--- src/rtl/instr_loader.sv ---
// instr_loader: boot-time byte-stream loader. Assembles big-endian 32-bit words,
// writes them into the CPU instruction memory, then holds and releases CPU reset.
module instr_loader #(
    parameter logic [31:0] START_ADDR = 32'h0000_0000,
    parameter int unsigned MAX_WORDS  = 64,
    parameter int unsigned RST_HOLD   = 4
) (
    input  logic        clk,
    input  logic        rst,
    input  logic        start,
    input  logic [7:0]  in_data,
    input  logic        in_valid,
    output logic        in_ready,
    output logic        initialize,
    output logic [31:0] instruction_initialize_data,
    output logic [31:0] instruction_initialize_address,
    output logic        cpu_rst,
    output logic        busy,
    output logic        done,
    output logic        error,
    output logic [15:0] words_loaded
);
    typedef enum logic [2:0] {
        IDLE   = 3'd0,
        HDR_HI = 3'd1,
        HDR_LO = 3'd2,
        DATA   = 3'd3,
        FLUSH  = 3'd4,
        HOLD   = 3'd5,
        RUN    = 3'd6,
        ERR    = 3'd7
    } state_t;

    localparam logic [15:0] MAX_W     = 16'(MAX_WORDS);
    localparam logic [7:0]  HOLD_INIT = 8'(RST_HOLD - 1);

    state_t      state_q, state_d;
    logic [15:0] count_q, count_d;
    logic [1:0]  byte_cnt_q, byte_cnt_d;
    logic [31:0] asm_q, asm_d;
    logic [31:0] data_q, data_d;
    logic [31:0] addr_q, addr_d;
    logic [15:0] words_q, words_d;
    logic [7:0]  hold_q, hold_d;
    logic        in_ready_q, in_ready_d;
    logic        initialize_q, initialize_d;
    logic        cpu_rst_q, cpu_rst_d;
    logic        busy_q, busy_d;
    logic        done_q, done_d;
    logic        error_q, error_d;
    logic        accept_s;

    // in_ready is a registered state decode, so no path from in_valid to in_ready
    assign accept_s = in_valid && in_ready_q;

    // Next-state and datapath computation
    always_comb begin
        state_d    = state_q;
        count_d    = count_q;
        byte_cnt_d = byte_cnt_q;
        asm_d      = asm_q;
        data_d     = data_q;
        addr_d     = addr_q;
        words_d    = words_q;
        hold_d     = hold_q;
        case (state_q)
            IDLE, RUN, ERR: begin
                if (start) begin
                    state_d    = HDR_HI;
                    words_d    = 16'd0;
                    data_d     = 32'd0;
                    addr_d     = START_ADDR;
                    byte_cnt_d = 2'd0;
                    asm_d      = 32'd0;
                end else begin
                    state_d = state_q;
                end
            end
            HDR_HI: begin
                if (accept_s) begin
                    count_d = {in_data, count_q[7:0]};
                    state_d = HDR_LO;
                end else begin
                    state_d = HDR_HI;
                end
            end
            HDR_LO: begin
                if (accept_s) begin
                    count_d = {count_q[15:8], in_data};
                    if (count_d == 16'd0) begin
                        state_d = HOLD;
                        hold_d  = HOLD_INIT;
                    end else if (count_d > MAX_W) begin
                        state_d = ERR;
                    end else begin
                        state_d = DATA;
                    end
                end else begin
                    state_d = HDR_LO;
                end
            end
            DATA: begin
                if (accept_s) begin
                    asm_d      = {asm_q[23:0], in_data};
                    byte_cnt_d = byte_cnt_q + 2'd1;
                    if (byte_cnt_q == 2'd3) begin
                        // Address uses the pre-increment count: word k lands at START_ADDR + 4k
                        data_d  = asm_d;
                        addr_d  = START_ADDR + {14'd0, words_q, 2'b00};
                        words_d = words_q + 16'd1;
                        if (words_d == count_q) begin
                            state_d = FLUSH;
                        end else begin
                            state_d = DATA;
                        end
                    end else begin
                        state_d = DATA;
                    end
                end else begin
                    state_d = DATA;
                end
            end
            FLUSH: begin
                state_d = HOLD;
                hold_d  = HOLD_INIT;
            end
            HOLD: begin
                if (hold_q == 8'd0) begin
                    state_d = RUN;
                end else begin
                    hold_d = hold_q - 8'd1;
                end
            end
            default: state_d = IDLE;
        endcase
    end

    // Output decode of the next state, registered alongside it
    always_comb begin
        in_ready_d   = 1'b0;
        initialize_d = 1'b0;
        busy_d       = 1'b0;
        done_d       = 1'b0;
        error_d      = 1'b0;
        cpu_rst_d    = 1'b1;
        case (state_d)
            HDR_HI, HDR_LO, DATA: begin
                in_ready_d   = 1'b1;
                initialize_d = 1'b1;
                busy_d       = 1'b1;
            end
            FLUSH: begin
                initialize_d = 1'b1;
                busy_d       = 1'b1;
            end
            HOLD:    busy_d = 1'b1;
            RUN: begin
                done_d    = 1'b1;
                cpu_rst_d = 1'b0;
            end
            ERR:     error_d = 1'b1;
            default: cpu_rst_d = 1'b1;
        endcase
    end

    // State and output registers
    always_ff @(posedge clk or negedge rst) begin
        if (!rst) begin
            state_q      <= IDLE;
            count_q      <= 16'd0;
            byte_cnt_q   <= 2'd0;
            asm_q        <= 32'd0;
            data_q       <= 32'd0;
            addr_q       <= START_ADDR;
            words_q      <= 16'd0;
            hold_q       <= 8'd0;
            in_ready_q   <= 1'b0;
            initialize_q <= 1'b0;
            cpu_rst_q    <= 1'b1;
            busy_q       <= 1'b0;
            done_q       <= 1'b0;
            error_q      <= 1'b0;
        end else begin
            state_q      <= state_d;
            count_q      <= count_d;
            byte_cnt_q   <= byte_cnt_d;
            asm_q        <= asm_d;
            data_q       <= data_d;
            addr_q       <= addr_d;
            words_q      <= words_d;
            hold_q       <= hold_d;
            in_ready_q   <= in_ready_d;
            initialize_q <= initialize_d;
            cpu_rst_q    <= cpu_rst_d;
            busy_q       <= busy_d;
            done_q       <= done_d;
            error_q      <= error_d;
        end
    end

    assign in_ready                       = in_ready_q;
    assign initialize                     = initialize_q;
    assign instruction_initialize_data    = data_q;
    assign instruction_initialize_address = addr_q;
    assign cpu_rst                        = cpu_rst_q;
    assign busy                           = busy_q;
    assign done                           = done_q;
    assign error                          = error_q;
    assign words_loaded                   = words_q;
endmodule

--- config.mk ---
export PLATFORM = ihp-sg13g2
export DESIGN_NAME = instr_loader
export DESIGN_NICKNAME = d
export VERILOG_FILES = /design/src/rtl/instr_loader.sv
export SDC_FILE = /design/constraint.sdc
export NUM_CORES = 1
export LEC_CHECK = 0
export BUFFER_PORTS_ARGS = -buffer_cell sg13g2_buf_4
export CELL_PAD_IN_SITES_DETAIL_PLACEMENT = 1
export CELL_PAD_IN_SITES_GLOBAL_PLACEMENT = 1
export CORE_MARGIN = 20
export CORE_UTILIZATION = 45
export CTS_CLUSTER_DIAMETER = 80
export DETAILED_ROUTE_END_ITERATION = 8
export GPL_TIMING_DRIVEN = 0
export PLACE_DENSITY_LB_ADDON = 0.05
export SLEW_MARGIN = 20
export SYNTH_ARGS = -nofsm -noshare
export SYNTH_HDL_FRONTEND = slang
export SYNTH_SLANG_ARGS = --single-unit
--- constraint.sdc ---
create_clock -name clk -period 1.7 [get_ports clk]
set_clock_uncertainty 0.05 [all_clocks]
set_input_delay 0.17 -clock clk [delete_from_list [all_inputs] [get_ports clk]]
set_output_delay 0.17 -clock clk [all_outputs]
set_load 0.005 [all_outputs]
# ---- Yosys cells after proc, flatten, opt, wreduce, memory -nomap -nowiden
# Cells that the tools add are included.
dict set report classes {
  addsub 3
  muxes 39
  eq_ne 22
  n_div 0
  reduce_logical 15
  bitwise 2
  multipliers 0
  n_shift 0
  magnitude_cmp 1
}
# cell n
set op_table {}
lappend op_table {{32-bit two-way mux} 5}
lappend op_table {{32-bit one-hot mux with 2 select lines} 2}
lappend op_table {{16-bit two-way mux} 4}
lappend op_table {{16-bit one-hot mux with 2 select lines} 2}
lappend op_table {{24-bit one-hot mux with 2 select lines} 1}
lappend op_table {{8-bit two-way mux} 4}
lappend op_table {{3-bit == test (second input constant)} 8}
lappend op_table {{24-bit two-way mux} 1}
lappend op_table {{3-bit two-way mux} 8}
lappend op_table {{8-bit one-hot mux with 3 select lines} 1}
lappend op_table {{3-bit one-hot mux with 6 select lines} 1}
lappend op_table {{16-bit by 1-bit adder with 16-bit output (second input constant)} 1}
lappend op_table {{16-bit == test} 1}
lappend op_table {{16-bit by 7-bit greater-than comparator with 1-bit output (second input constant)} 1}
lappend op_table {{16-bit zero test} 1}
lappend op_table {{3-bit by 2-bit == test with 1-bit output (second input constant)} 4}
lappend op_table {{2-bit inequality test (second input constant)} 6}
lappend op_table {{3-bit AND reduction} 3}
lappend op_table {{8-bit zero test} 1}
lappend op_table {{4-bit AND reduction} 2}
lappend op_table {{8-bit by 1-bit subtractor with 8-bit output (second input constant)} 1}
lappend op_table {{3-bit by 1-bit == test with 1-bit output (second input constant)} 2}
lappend op_table {{1-bit two-way mux} 6}
lappend op_table {{2-bit two-way mux} 3}
lappend op_table {{11 further kinds} 13}
dict set report totals {
  latch_bits 0
  romBits 0
  out_inout_bits 86
  ram_bits 0
  in_bits 12
  mem_count 0
  word_cells 97
  regBits 139
}

# ---- Depth between registers and ports, before layout
# Gate-level depths: netlist of the first run.
dict set report logic_depth {
  depth_word 9
  mapped_depth 10
  mapped_depth_nobuf 7
}

# ---- Worst setup path after synthesis of the first run
# Ideal clock, no wire load.
dict set report synth_path {
  kind {register to register}
  startpoint {reg words_q[1], in the netlist words_loaded[1]}
  endpoint {reg state_q[2]}
  t_arrival_ns 1.285
  path_stages_with_launch 10
  path_buffers 2
  slack_ns 0.250
  period_less_slack_ns 1.450
  cell_sequence {dfrbpq_1 > buf_16 > nand4_1 > buf_4 > or4_1 > a21o_1 > nand3_1 > nand4_1 > nor3_1 > or2_1}
}
dict set report synth_between {
  elab_chain_cells 6
}
# element line
set synth_lines {}
lappend synth_lines {{start, declared} 43} ;# logic [15:0] words_q, words_d;
lappend synth_lines {{start signal, assigned} 190} ;# words_q <= words_d;
lappend synth_lines {{16-bit by 1-bit adder with 16-bit output} 110} ;# words_d = words_q + 16'd1;
lappend synth_lines {{16-bit == test} 111} ;# if (words_d == count_q) begin
lappend synth_lines {{3-bit two-way mux} 111}
lappend synth_lines {{3-bit two-way mux} 106} ;# if (byte_cnt_q == 2'd3) begin
lappend synth_lines {{3-bit two-way mux} 103} ;# if (accept_s) begin
lappend synth_lines {{3-bit one-hot mux with 6 select lines} 66} ;# case (state_q)
lappend synth_lines {{net state_d[2]} 37} ;# state_t state_q, state_d;
lappend synth_lines {{end signal, assigned} 184} ;# state_q <= state_d;
lappend synth_lines {{end, declared} 37}
# The timed path passes the listed nets, and every way through them passes these cells.
# A chain may end at the register's enable or synchronous reset.

# ---- Worst setup path after layout of the first run
dict set report layout_path {
  startpoint {reg words_q[1], in the netlist words_loaded[1]}
  endpoint {reg state_q[1]}
}
# The elaborated chain is that of the path after synthesis.

==> flow_metrics.py, run 1 <==
metrics = {
    "sta": {
        "worst_slack_ns": -0.00932,
        "slew_violations": 0,
        "hold_viol_final": 0,
        "setup_viol": 1,
        "slew_headroom": 0.903,
        "fmax_mhz": 585,
        "rsz0062_at_grt": "yes",
        "drv_fanout": 1,
        "period_share": 1.01,
        "worst_slew_pin_slew_ns": 0.243,
        "fin_crit_ns": 1.71,
    },
    "global_route": {
        "antenna_found_initial": 0,
        "grt_max_degree": 17,
        "globalRoute.totalOverflow": 0,
        "grt_util_all_layers": 0.0919,
        "grt_pass1_wl_mm": 40.0,
        "first_global_vias": 5512,
    },
    "synth": {
        "ys_top_cells_by_count": "dfrbpq_1, nand2_1, o21ai_1",
        "netlist_area_mm2": 0.0109,
        "ys_types": 37,
        "syn_area_per_cell_um2": 17.0,
        "synth_flop_cell": "dfrbpq_1",
        "yosys.area.top_type": "dfrbpq_1",
        "synth_area_leaders": "dfrbpq_1, o21ai_1, nand2_1",
        "ys_warn_count": 1,
        "ys_ff_latch": 123,
        "ys_seq_area_frac": 0.554,
        "synth_most_common_cell": "dfrbpq_1",
        "syn-instance-count": 638,
        "synth_top_area_frac": 0.554,
    },
    "floorplanning": {
        "rows": 40,
        "die_area_mm2": 0.0382,
        "ios": 98,
        "start_util": 0.464,
        "core_area_mm2": 0.0234,
        "dieHeight_um": 195,
        "n_tap_cell": 0,
        "die_w_um": 195,
    },
    "cts": {
        "clock-sinks": 123,
        "clock_path_buffers": 3,
        "cts_root_buffer": "buf_8",
        "cts-htree-levels": 5,
        "cts_tree": "built",
        "path_clk_slew_ns": 0.02,
        "clock_latency_ns": 0.37,
        "numCtsBuffers": 49,
    },
    "route": {
        "finalWirelength_mm": 26.2,
        "drt_iter0_drc": 248,
        "wire_per_inst_um": 29.9,
        "firstDrtPassIters": 7,
        "wl_metal2_mm": 14.2,
        "drc": 0,
        "via_count": 5277,
        "ant_nets": 0,
        "dr_wl_metal3_mm": 11.6,
        "wl_metal4_um": 450,
        "viasPerCell": 6.02,
    },
    "layout": {
        "fin_nets": 886,
        "multi_input_area_mm2": 0.00392,
        "diodes": 0,
        "regArea_mm2": 0.00603,
        "final_cell_count_no_fill": 877,
        "drive_gt1_frac": 0.226,
        "area_delta_synth_final_pct": 34.1,
        "final.fill_count": 1473,
        "final_cell_area_mm2": 0.0146,
    },
    "placed_design": {
        "gp_congestion": 0.568,
        "place_inst": 788,
        "io_buffer_count": 81,
        "hpwl_mm": 19.5,
        "dpl_cell_area_mm2": 0.0125,
    },
    "worst_setup_path": {
        "cp_slowest_cell": "dfrbpq_2",
        "cp.buffers_inverters": 5,
        "crit_cells": 12,
        "cp.arrival_ns": 1.90,
        "cp_common_cell": "buf_8",
        "slowest_delay_ns": 0.20,
        "required_ns": 1.89,
        "crit_family": "simple AND/OR/NAND/NOR gates",
        "ff2ff_path_depth": 12,
        "worstSetupStartpointType": "flip-flop",
        "path_cells": "buf_8 > nand4_1 > buf_2 > buf_8 > buf_8 > or4_1 > a21o_1 > nand3_1 > nand4_1 > buf_2 > o21ai_1 > nand2_1",
        "worst-path-max-fanout": 8,
        "critical_path_class": "reg2reg",
        "end_kind": "flip-flop",
    },
    "power_and_ir_drop": {
        "powerDensity_mw_per_mm2": 798,
        "leakage_uw": 0.589,
        "vdd_drop_max_mv": 15.6,
    },
    "status": {
        "outcome": "complete, but fails checks",
        "violations": "fanout limit, setup timing",
    },
    "flow_run": {
        "maxCapViolCount": 0,
    },
    "min_path": {
        "hp-class": "in2async",
    },
}
[final timing paths]
check                                      from  slack (ns)                            endpoint
worst max-delay path            words_loaded[1]      -0.009                          state_q[1]
worst min register to register        asm_q[16]        0.23                           asm_q[16]
worst max register to register  words_loaded[1]      -0.009                          state_q[1]
min in group clk                          start        0.14                          state_q[1]
worst min-delay path                        rst        0.11                         count_q[15]
max in group asynchronous                   rst        0.74  instruction_initialize_address[17]
[stage by stage]
stage / util / setup TNS (ns) / hold slack [ns] / total power, uW / worst slack (ns)
5_1_grt: 0.622 / -0.370 / 0.109 / 12200 / -0.104
3_5_place_dp: 0.535 / -6.25 / 0.227 / 7590 / -0.502
2_1_floorplan: - / 0 / 0.211 / 6470 / 0.250
6_report: 0.622 / -0.00932 / 0.106 / 11600 / -0.00932
4_1_cts: 0.612 / 0 / 0.0967 / 11600 / 0.00157
3_3_place_gp: 0.518 / -0.461 / 0.223 / 7300 / -0.158
[logic make-up (layout without fill, tap and decap cells)]
| logic type | after synthesis | in the layout | share of synthesized area |
|---|---|---|---|
| and+or+nand+nor | 222 | 222 | 0.177 |
| AOI/OAI and AO/OA | 154 | 154 | 0.142 |
| DFF | 123 | 123 | 0.554 |
| buffers and inverters | 112 | 336 | 0.0872 |
| xor gates and xnor gates | 15 | 15 | 0.0200 |
| muxes | 11 | 11 | 0.0184 |
| other | 1 | 16 | 0.000668 |
[layout make-up]
class | count | share of cell area
buffer | 68 | 0.0480
sequential | 123 | 0.414
timing repair buffer | 171 | 0.140
inverter | 43 | 0.0161
clock buffer | 49 | 0.103
multi-input combinational | 402 | 0.269
clock inverter | 5 | 0.00187
tie | 16 | 0.00797
[sequential cells by signal, summed over array words and instances, names as in the netlist]
register	count
instruction_initialize_address	16
in_ready	1
hold_q	8
instruction_initialize_data	32
count_q	16
busy	1
done	1
asm_q	24
words_loaded	16
state_q	3
byte_cnt_q	2
initialize	1
cpu_rst	1
error	1
[power by group]
group	switching, uW	internal, uW	total [uW]
clock	1110	2790	3910
sequential	279	4770	5050
combinational	1590	1090	2680
[layout by cell type, fill, tap and decap left out, types with 11 or more instances in the layout]
cell,synthesis,final
a22oi_1,34,34
tielo,1,16
nor2_1,30,29
dfrbpq_1,123,118
buf_8,3,42
mux2_1,11,11
inv_1,43,48
buf_4,3,92
buf_2,15,23
a21o_1,16,16
buf_16,3,18
nand2_1,105,103
buf_1,45,105
o21ai_1,88,88
[metal layers]
metal	vias up	part of all wire	track usage
Metal5	-	0	0
Metal4	0	0.017	0.00151
Metal3	77	0.44	0.145
Metal2	2507	0.54	0.230
Metal1	2693	-	-
[what timing repair did]
item / CTS / global route
setup buffers: 6 / 23
setup endpoints to repair: 42 / 62
pin swaps: 8 / 21
gates resized for setup: 25 / 24
hold buffers: 8 / 0
endpoints found under the hold margin: 29 / 0
Note: power is estimated with default switching activity, not from simulation.
==> inputs of run 2 (changes only) <==
--- a/config.mk
+++ b/config.mk
@@ -9,11 +9,11 @@
 export CELL_PAD_IN_SITES_DETAIL_PLACEMENT = 1
 export CELL_PAD_IN_SITES_GLOBAL_PLACEMENT = 1
 export CORE_MARGIN = 20
-export CORE_UTILIZATION = 45
+export CORE_UTILIZATION = 43
 export CTS_CLUSTER_DIAMETER = 80
 export DETAILED_ROUTE_END_ITERATION = 8
 export GPL_TIMING_DRIVEN = 0
-export PLACE_DENSITY_LB_ADDON = 0.05
+export PLACE_DENSITY = 0.8
 export SLEW_MARGIN = 20
 export SYNTH_ARGS = -nofsm -noshare
 export SYNTH_HDL_FRONTEND = slang
==> constraint.sdc (replaced) <==
create_clock -name clk -period 1.9 [get_ports clk]
set_clock_uncertainty 0.05 [all_clocks]
set_input_delay 0.19 -clock clk [delete_from_list [all_inputs] [get_ports clk]]
set_output_delay 0.19 -clock clk [all_outputs]
set_load 0.005 [all_outputs]
==> run 2 against run 1 <==
  * The run ends with fanout limit unresolved
  * Combinational power is 12% lower
  * Fmax is 5.5% lower
  * Sequential share of layout area is 0.70 points higher
  * Largest cell class unchanged
  * Highest routed layer unchanged
==> flow_metrics.py, run 2 (synthesis results as in run 1) <==
metrics = {
    "sta": {
        "hold_viol_final": 0,
        "fmax_mhz": 553,
        "worst_slack_ns": 0.0917,
        "slew_violations": 0,
        "period_share": 0.952,
        "setup_viol": 0,
        "drv_fanout": 1,
        "slew_headroom": 0.897,
        "worst_slew_pin_slew_ns": 0.259,
        "fin_crit_ns": 1.81,
    },
    "global_route": {
        "antenna_found_initial": 0,
        "globalRoute.totalOverflow": 0,
        "grt_max_degree": 17,
        "grt_util_all_layers": 0.0912,
        "first_global_vias": 5590,
        "grt_pass1_wl_mm": 41.1,
    },
    "power_and_ir_drop": {
        "leakage_uw": 0.670,
        "intPower_uw": 7670,
        "finalPower_uw": 10400,
        "p_switching_uw": 2710,
        "power_frac_seq": 0.435,
        "swShare": 0.261,
        "clock_power_share": 0.338,
        "powerDensity_mw_per_mm2": 725,
        "vdd_drop_max_mv": 9.61,
        "combPwrFrac": 0.227,
    },
    "layout": {
        "fin_nets": 865,
        "final_common_cell": "dfrbpq_1",
        "diodes": 0,
        "drive_gt1_frac": 0.215,
        "fin_util": 0.583,
        "largest_reg_flops": 32,
        "final_cell_area_mm2": 0.0143,
        "layout_common_cells": "dfrbpq_1, nand2_1, buf_1",
        "area_delta_synth_final_pct": 31.7,
    },
    "placed_design": {
        "dpl_cell_area_mm2": 0.0125,
        "io_buffer_count": 81,
        "gp_congestion": 0.537,
        "hpwl_mm": 19.7,
        "dp_worst_setup_slack_ns": -0.265,
    },
    "cts": {
        "numCtsBuffers": 49,
        "cts_root_buffer": "buf_8",
        "clock_path_buffers": 3,
        "clock-sinks": 123,
        "path_clk_slew_ns": 0.02,
        "cts_tree": "built",
        "cts-htree-levels": 5,
        "clock_latency_ns": 0.37,
    },
    "worst_setup_path": {
        "required_ns": 2.09,
        "cp_slowest_cell": "nor4_2",
        "slowest_delay_ns": 0.23,
        "critical_path_class": "reg2reg",
        "r2r_slack_ns": 0.09,
        "r2r-end": "state_q[1]",
        "worst-path-max-fanout": 8,
        "ff2ff_path_depth": 13,
        "end_kind": "flip-flop",
        "worstSetupStartpointType": "flip-flop",
        "cp.arrival_ns": 2.00,
        "path_cells": "buf_16 > buf_4 > nand4_1 > buf_2 > buf_4 > buf_8 > nor4_2 > xnor2_1 > nor2_1 > o21ai_1 > o21ai_1 > buf_2 > nand2_1",
        "r2r_start": "words_loaded[1]",
    },
    "status": {
        "violations": "fanout limit",
        "outcome": "complete, but fails checks",
    },
    "floorplanning": {
        "start_util": 0.443,
        "core_area_mm2": 0.0245,
        "die_w_um": 199,
        "n_tap_cell": 0,
        "die_area_mm2": 0.0396,
        "ios": 98,
        "dieHeight_um": 199,
        "rows": 41,
    },
    "route": {
        "wl_metal2_mm": 14.9,
        "firstDrtPassIters": 4,
        "ant_nets": 0,
        "via_count": 5345,
        "drc": 0,
        "wire_per_inst_um": 31.3,
        "drt_iter0_drc": 335,
        "wl_metal4_um": 672,
        "dr_wl_metal3_mm": 11.3,
        "viasPerCell": 6.24,
        "finalWirelength_mm": 26.8,
    },
    "min_path": {
        "hp-class": "in2reg",
        "holdPathStages": 4,
        "hold_path.startpoint": "start",
        "worstHoldEndpoint": "state_q[1]",
    },
    "flow_run": {
        "maxCapViolCount": 0,
    },
}
## run 2: cell count changes in the layout (fill, tap and decap cells not counted), sizes merged
cell | before | now
buf | 280 | 259
## run 2: worst max-delay path: cells and delay by family (launching register included)
family	cells	cell delay, ns
compound gates	2	0.25
xor+xnor	1	0.13
buf+inv	6	0.56
flops	1	0.21
simple gates	4	0.46
## run 2: worst max path at each step
stage | startpoint | endpoint | slack [ns] | cells after the start
6_report | words_loaded[1] | state_q[1] | 0.09 | 13
5_1_grt | words_loaded[1] | state_q[1] | -0.07 | 13
4_1_cts | words_loaded[1] | state_q[0] | 0.002 | 14
3_5_place_dp | words_loaded[1] | state_q[2] | -0.26 | 11
3_3_place_gp | words_loaded[1] | state_q[2] | 0.11 | 7
2_1_floorplan | words_loaded[1] | state_q[2] | 0.45 | 9
## run 2: timing repair
action / CTS / global route
setup buffers: 7 / 0
setup endpoints to repair: 20 / 36
resized for setup: 6 / 12
hold endpoints to repair: 19 / 0
pin swaps: 5 / 3
hold buffers: 8 / 0
## run 2: power by group through the flow
stage | clock network (uW) | registers, uW | logic, uW
after floorplan | 0 | 4460 | 1330
after global placement | 0 | 4520 | 1990
after detailed placement | 0 | 4540 | 2250
after CTS | 3530 | 4520 | 2330
after global routing | 3670 | 4550 | 2580
final | 3520 | 4510 | 2360
## run 2: metal layers
layer   up-vias  part of all wire  track usage
Metal1     2666                 -            -
Metal2     2591              0.55        0.237
Metal3       88              0.42        0.136
Metal4        0             0.025      0.00362
Metal5        -                 0            0
## run 2: area by class of cell
cell class,count,area [um2]
repair buffers,149,1790
multi-input cells,402,3900
tie cells,16,116
flip-flops and latches,123,6030
fillers,1565,10200
clock buffers,49,1500
clock inverters,5,27.2
inverters,43,234
plain buffers,69,713
## run 2: through the flow
stage / setup TNS [ns] / hold WS (ns) / cells
global route: -0.177 / 0.160 / 856
finish: 0 / 0.155 / 856
CTS: 0 / 0.124 / 856
detailed placement: -1.75 / 0.230 / 787
global placement: 0 / 0.223 / 734
floorplan: 0 / 0.211 / 653
==> inputs of run 3 (changes only) <==
--- a/config.mk
+++ b/config.mk
@@ -9,11 +9,11 @@
 export CELL_PAD_IN_SITES_DETAIL_PLACEMENT = 1
 export CELL_PAD_IN_SITES_GLOBAL_PLACEMENT = 1
 export CORE_MARGIN = 20
-export CORE_UTILIZATION = 43
+export CORE_UTILIZATION = 46
 export CTS_CLUSTER_DIAMETER = 80
 export DETAILED_ROUTE_END_ITERATION = 8
 export GPL_TIMING_DRIVEN = 0
-export PLACE_DENSITY = 0.8
+export PLACE_DENSITY = 0.84
 export SLEW_MARGIN = 20
 export SYNTH_ARGS = -nofsm -noshare
 export SYNTH_HDL_FRONTEND = slang
==> run 3 against run 2 <==
  * The flow still finishes with violations (fanout limit)
  * Fmax shrank 1.8%
  * Routed wire length grew 2.6%
  * Global-route usage grew 0.76 points
  * Worst hold slack gained 0.027 ns
  * Cell area grew 0.25%
  * Sequential cell count is the same
  * Non-clock buffer count grew 3
==> flow_metrics.py, run 3 (synthesis results as in run 1) <==
metrics = {
    "sta": {
        "setup_viol": 0,
        "fin_crit_ns": 1.84,
        "worst_slack_ns": 0.0589,
        "worst_slew_pin_slew_ns": 0.247,
        "drv_fanout": 1,
        "hold_viol_final": 0,
        "finalSetupTns_ns": 0,
        "slew_headroom": 0.902,
        "period_share": 0.969,
        "fmax_mhz": 543,
        "slew_violations": 0,
        "timing.hold.ws_ns": 0.183,
    },
    "layout": {
        "drive_gt1_frac": 0.212,
        "final_common_cell": "dfrbpq_1",
        "final.fill_count": 1413,
        "multi_input_area_mm2": 0.00391,
        "area_delta_synth_final_pct": 32.1,
        "largest_reg_flops": 32,
        "fin_nets": 868,
        "fin_util": 0.636,
        "regArea_mm2": 0.00603,
        "diodes": 0,
        "layout_common_cells": "dfrbpq_1, nand2_1, buf_1",
    },
    "cts": {
        "path_clk_slew_ns": 0.02,
        "cts-htree-levels": 5,
        "numCtsBuffers": 49,
        "clock-sinks": 123,
        "cts_root_buffer": "buf_8",
        "clock_latency_ns": 0.37,
        "cts_tree": "built",
        "clock_path_buffers": 3,
    },
    "min_path": {
        "hold_path.startpoint": "start",
        "holdPathStages": 4,
        "hp-class": "in2reg",
        "worstHoldEndpoint": "state_q[1]",
    },
    "global_route": {
        "antenna_found_initial": 0,
        "grt_max_degree": 17,
        "first_global_vias": 5617,
        "grt_pass1_wl_mm": 41.6,
        "globalRoute.totalOverflow": 0,
        "grt_util_all_layers": 0.0988,
    },
    "route": {
        "wl_metal4_um": 937,
        "wire_per_inst_um": 32.0,
        "firstDrtPassIters": 5,
        "ant_nets": 0,
        "dr_wl_metal3_mm": 11.4,
        "wl_metal2_mm": 15.1,
        "via_count": 5476,
        "drc": 0,
        "finalWirelength_mm": 27.5,
        "viasPerCell": 6.37,
        "drt_iter0_drc": 353,
    },
    "floorplanning": {
        "die_area_mm2": 0.0375,
        "rows": 39,
        "ios": 98,
        "die_w_um": 194,
        "start_util": 0.481,
        "core_area_mm2": 0.0226,
        "n_tap_cell": 0,
        "dieHeight_um": 194,
    },
    "worst_setup_path": {
        "r2r_start": "words_loaded[1]",
        "ff2ff_path_depth": 14,
        "worstSetupStartpointType": "flip-flop",
        "critical_path_class": "reg2reg",
        "r2r-end": "state_q[1]",
        "required_ns": 2.09,
        "cp.arrival_ns": 2.03,
        "worst-path-max-fanout": 8,
        "r2r_slack_ns": 0.06,
        "end_kind": "flip-flop",
    },
    "placed_design": {
        "gp_congestion": 0.539,
        "hpwl_mm": 19.7,
        "dp_worst_setup_slack_ns": -0.275,
        "io_buffer_count": 81,
    },
    "status": {
        "violations": "fanout limit",
        "outcome": "complete, but fails checks",
    },
    "power_and_ir_drop": {
        "leakage_uw": 0.542,
        "powerDensity_mw_per_mm2": 727,
        "vdd_drop_max_mv": 9.69,
    },
    "flow_run": {
        "maxCapViolCount": 0,
    },
}
==> run 3: repair_timing <==
| action | CTS | global route |
|---|---|---|
| pin swaps | 6 | 9 |
| hold buffers | 8 | 0 |
| setup endpoints to repair | 19 | 23 |
| resized for setup | 6 | 12 |
| setup buffers | 7 | 3 |
| endpoints found under the hold margin | 20 | 0 |
==> run 3: how the worst max path moves through the flow <==
| stage | startpoint | end | slack, ns | cells past startpoint |
|---|---|---|---|---|
| after floorplan | words_loaded[1] | state_q[2] | 0.45 | 9 |
| after global placement | words_loaded[1] | state_q[2] | 0.06 | 7 |
| after detailed placement | words_loaded[1] | state_q[2] | -0.27 | 11 |
| after CTS | words_loaded[1] | state_q[1] | 0.009 | 14 |
| after global routing | words_loaded[1] | state_q[1] | -0.05 | 14 |
| final | words_loaded[1] | state_q[1] | 0.06 | 14 |
==> run 3: cell type report <==
class / instances / share of cell area
clock buffers: 49 / 0.105
multi-input cells: 402 / 0.272
repair buffers: 152 / 0.127
plain buffers: 69 / 0.0497
flip-flops and latches: 123 / 0.420
inverters: 43 / 0.0163
tie cells: 16 / 0.00809
clock inverters: 5 / 0.00190
==> run 3: through the flow <==
stage          std cells  instance area (um2)  power (uW)
3_5_place_dp         787                12500        6790
3_3_place_gp         734                12200        6490
6_report             859                14400       10400
2_1_floorplan        653                11000        5790
5_1_grt              859                14400       10800
4_1_cts              856                14300       10400
==> run 3: power by group <==
group / total (uW) / switching, uW / internal [uW]
Combinational: 2410 / 1500 / 905
Sequential: 4520 / 251 / 4270
Clock: 3520 / 1020 / 2500
==> run 3: critical path, stage by stage, from the launching register on <==
cell	delay (ns)
dfrbpq_2	0.21
buf_16	0.08
buf_8	0.07
nand4_1	0.17
buf_1	0.12
buf_1	0.07
buf_1	0.07
nor4_2	0.15
buf_2	0.15
nand2_2	0.07
a21oi_2	0.06
o21ai_1	0.14
o21ai_1	0.12
buf_2	0.12
nand2_2	0.05
==> run 3: layer usage <==
layer	GRT usage	vias up	share of wire
Metal5	0	-	0
Metal4	0.00276	0	0.034
Metal3	0.145	158	0.41
Metal2	0.260	2648	0.55
Metal1	-	2670	-
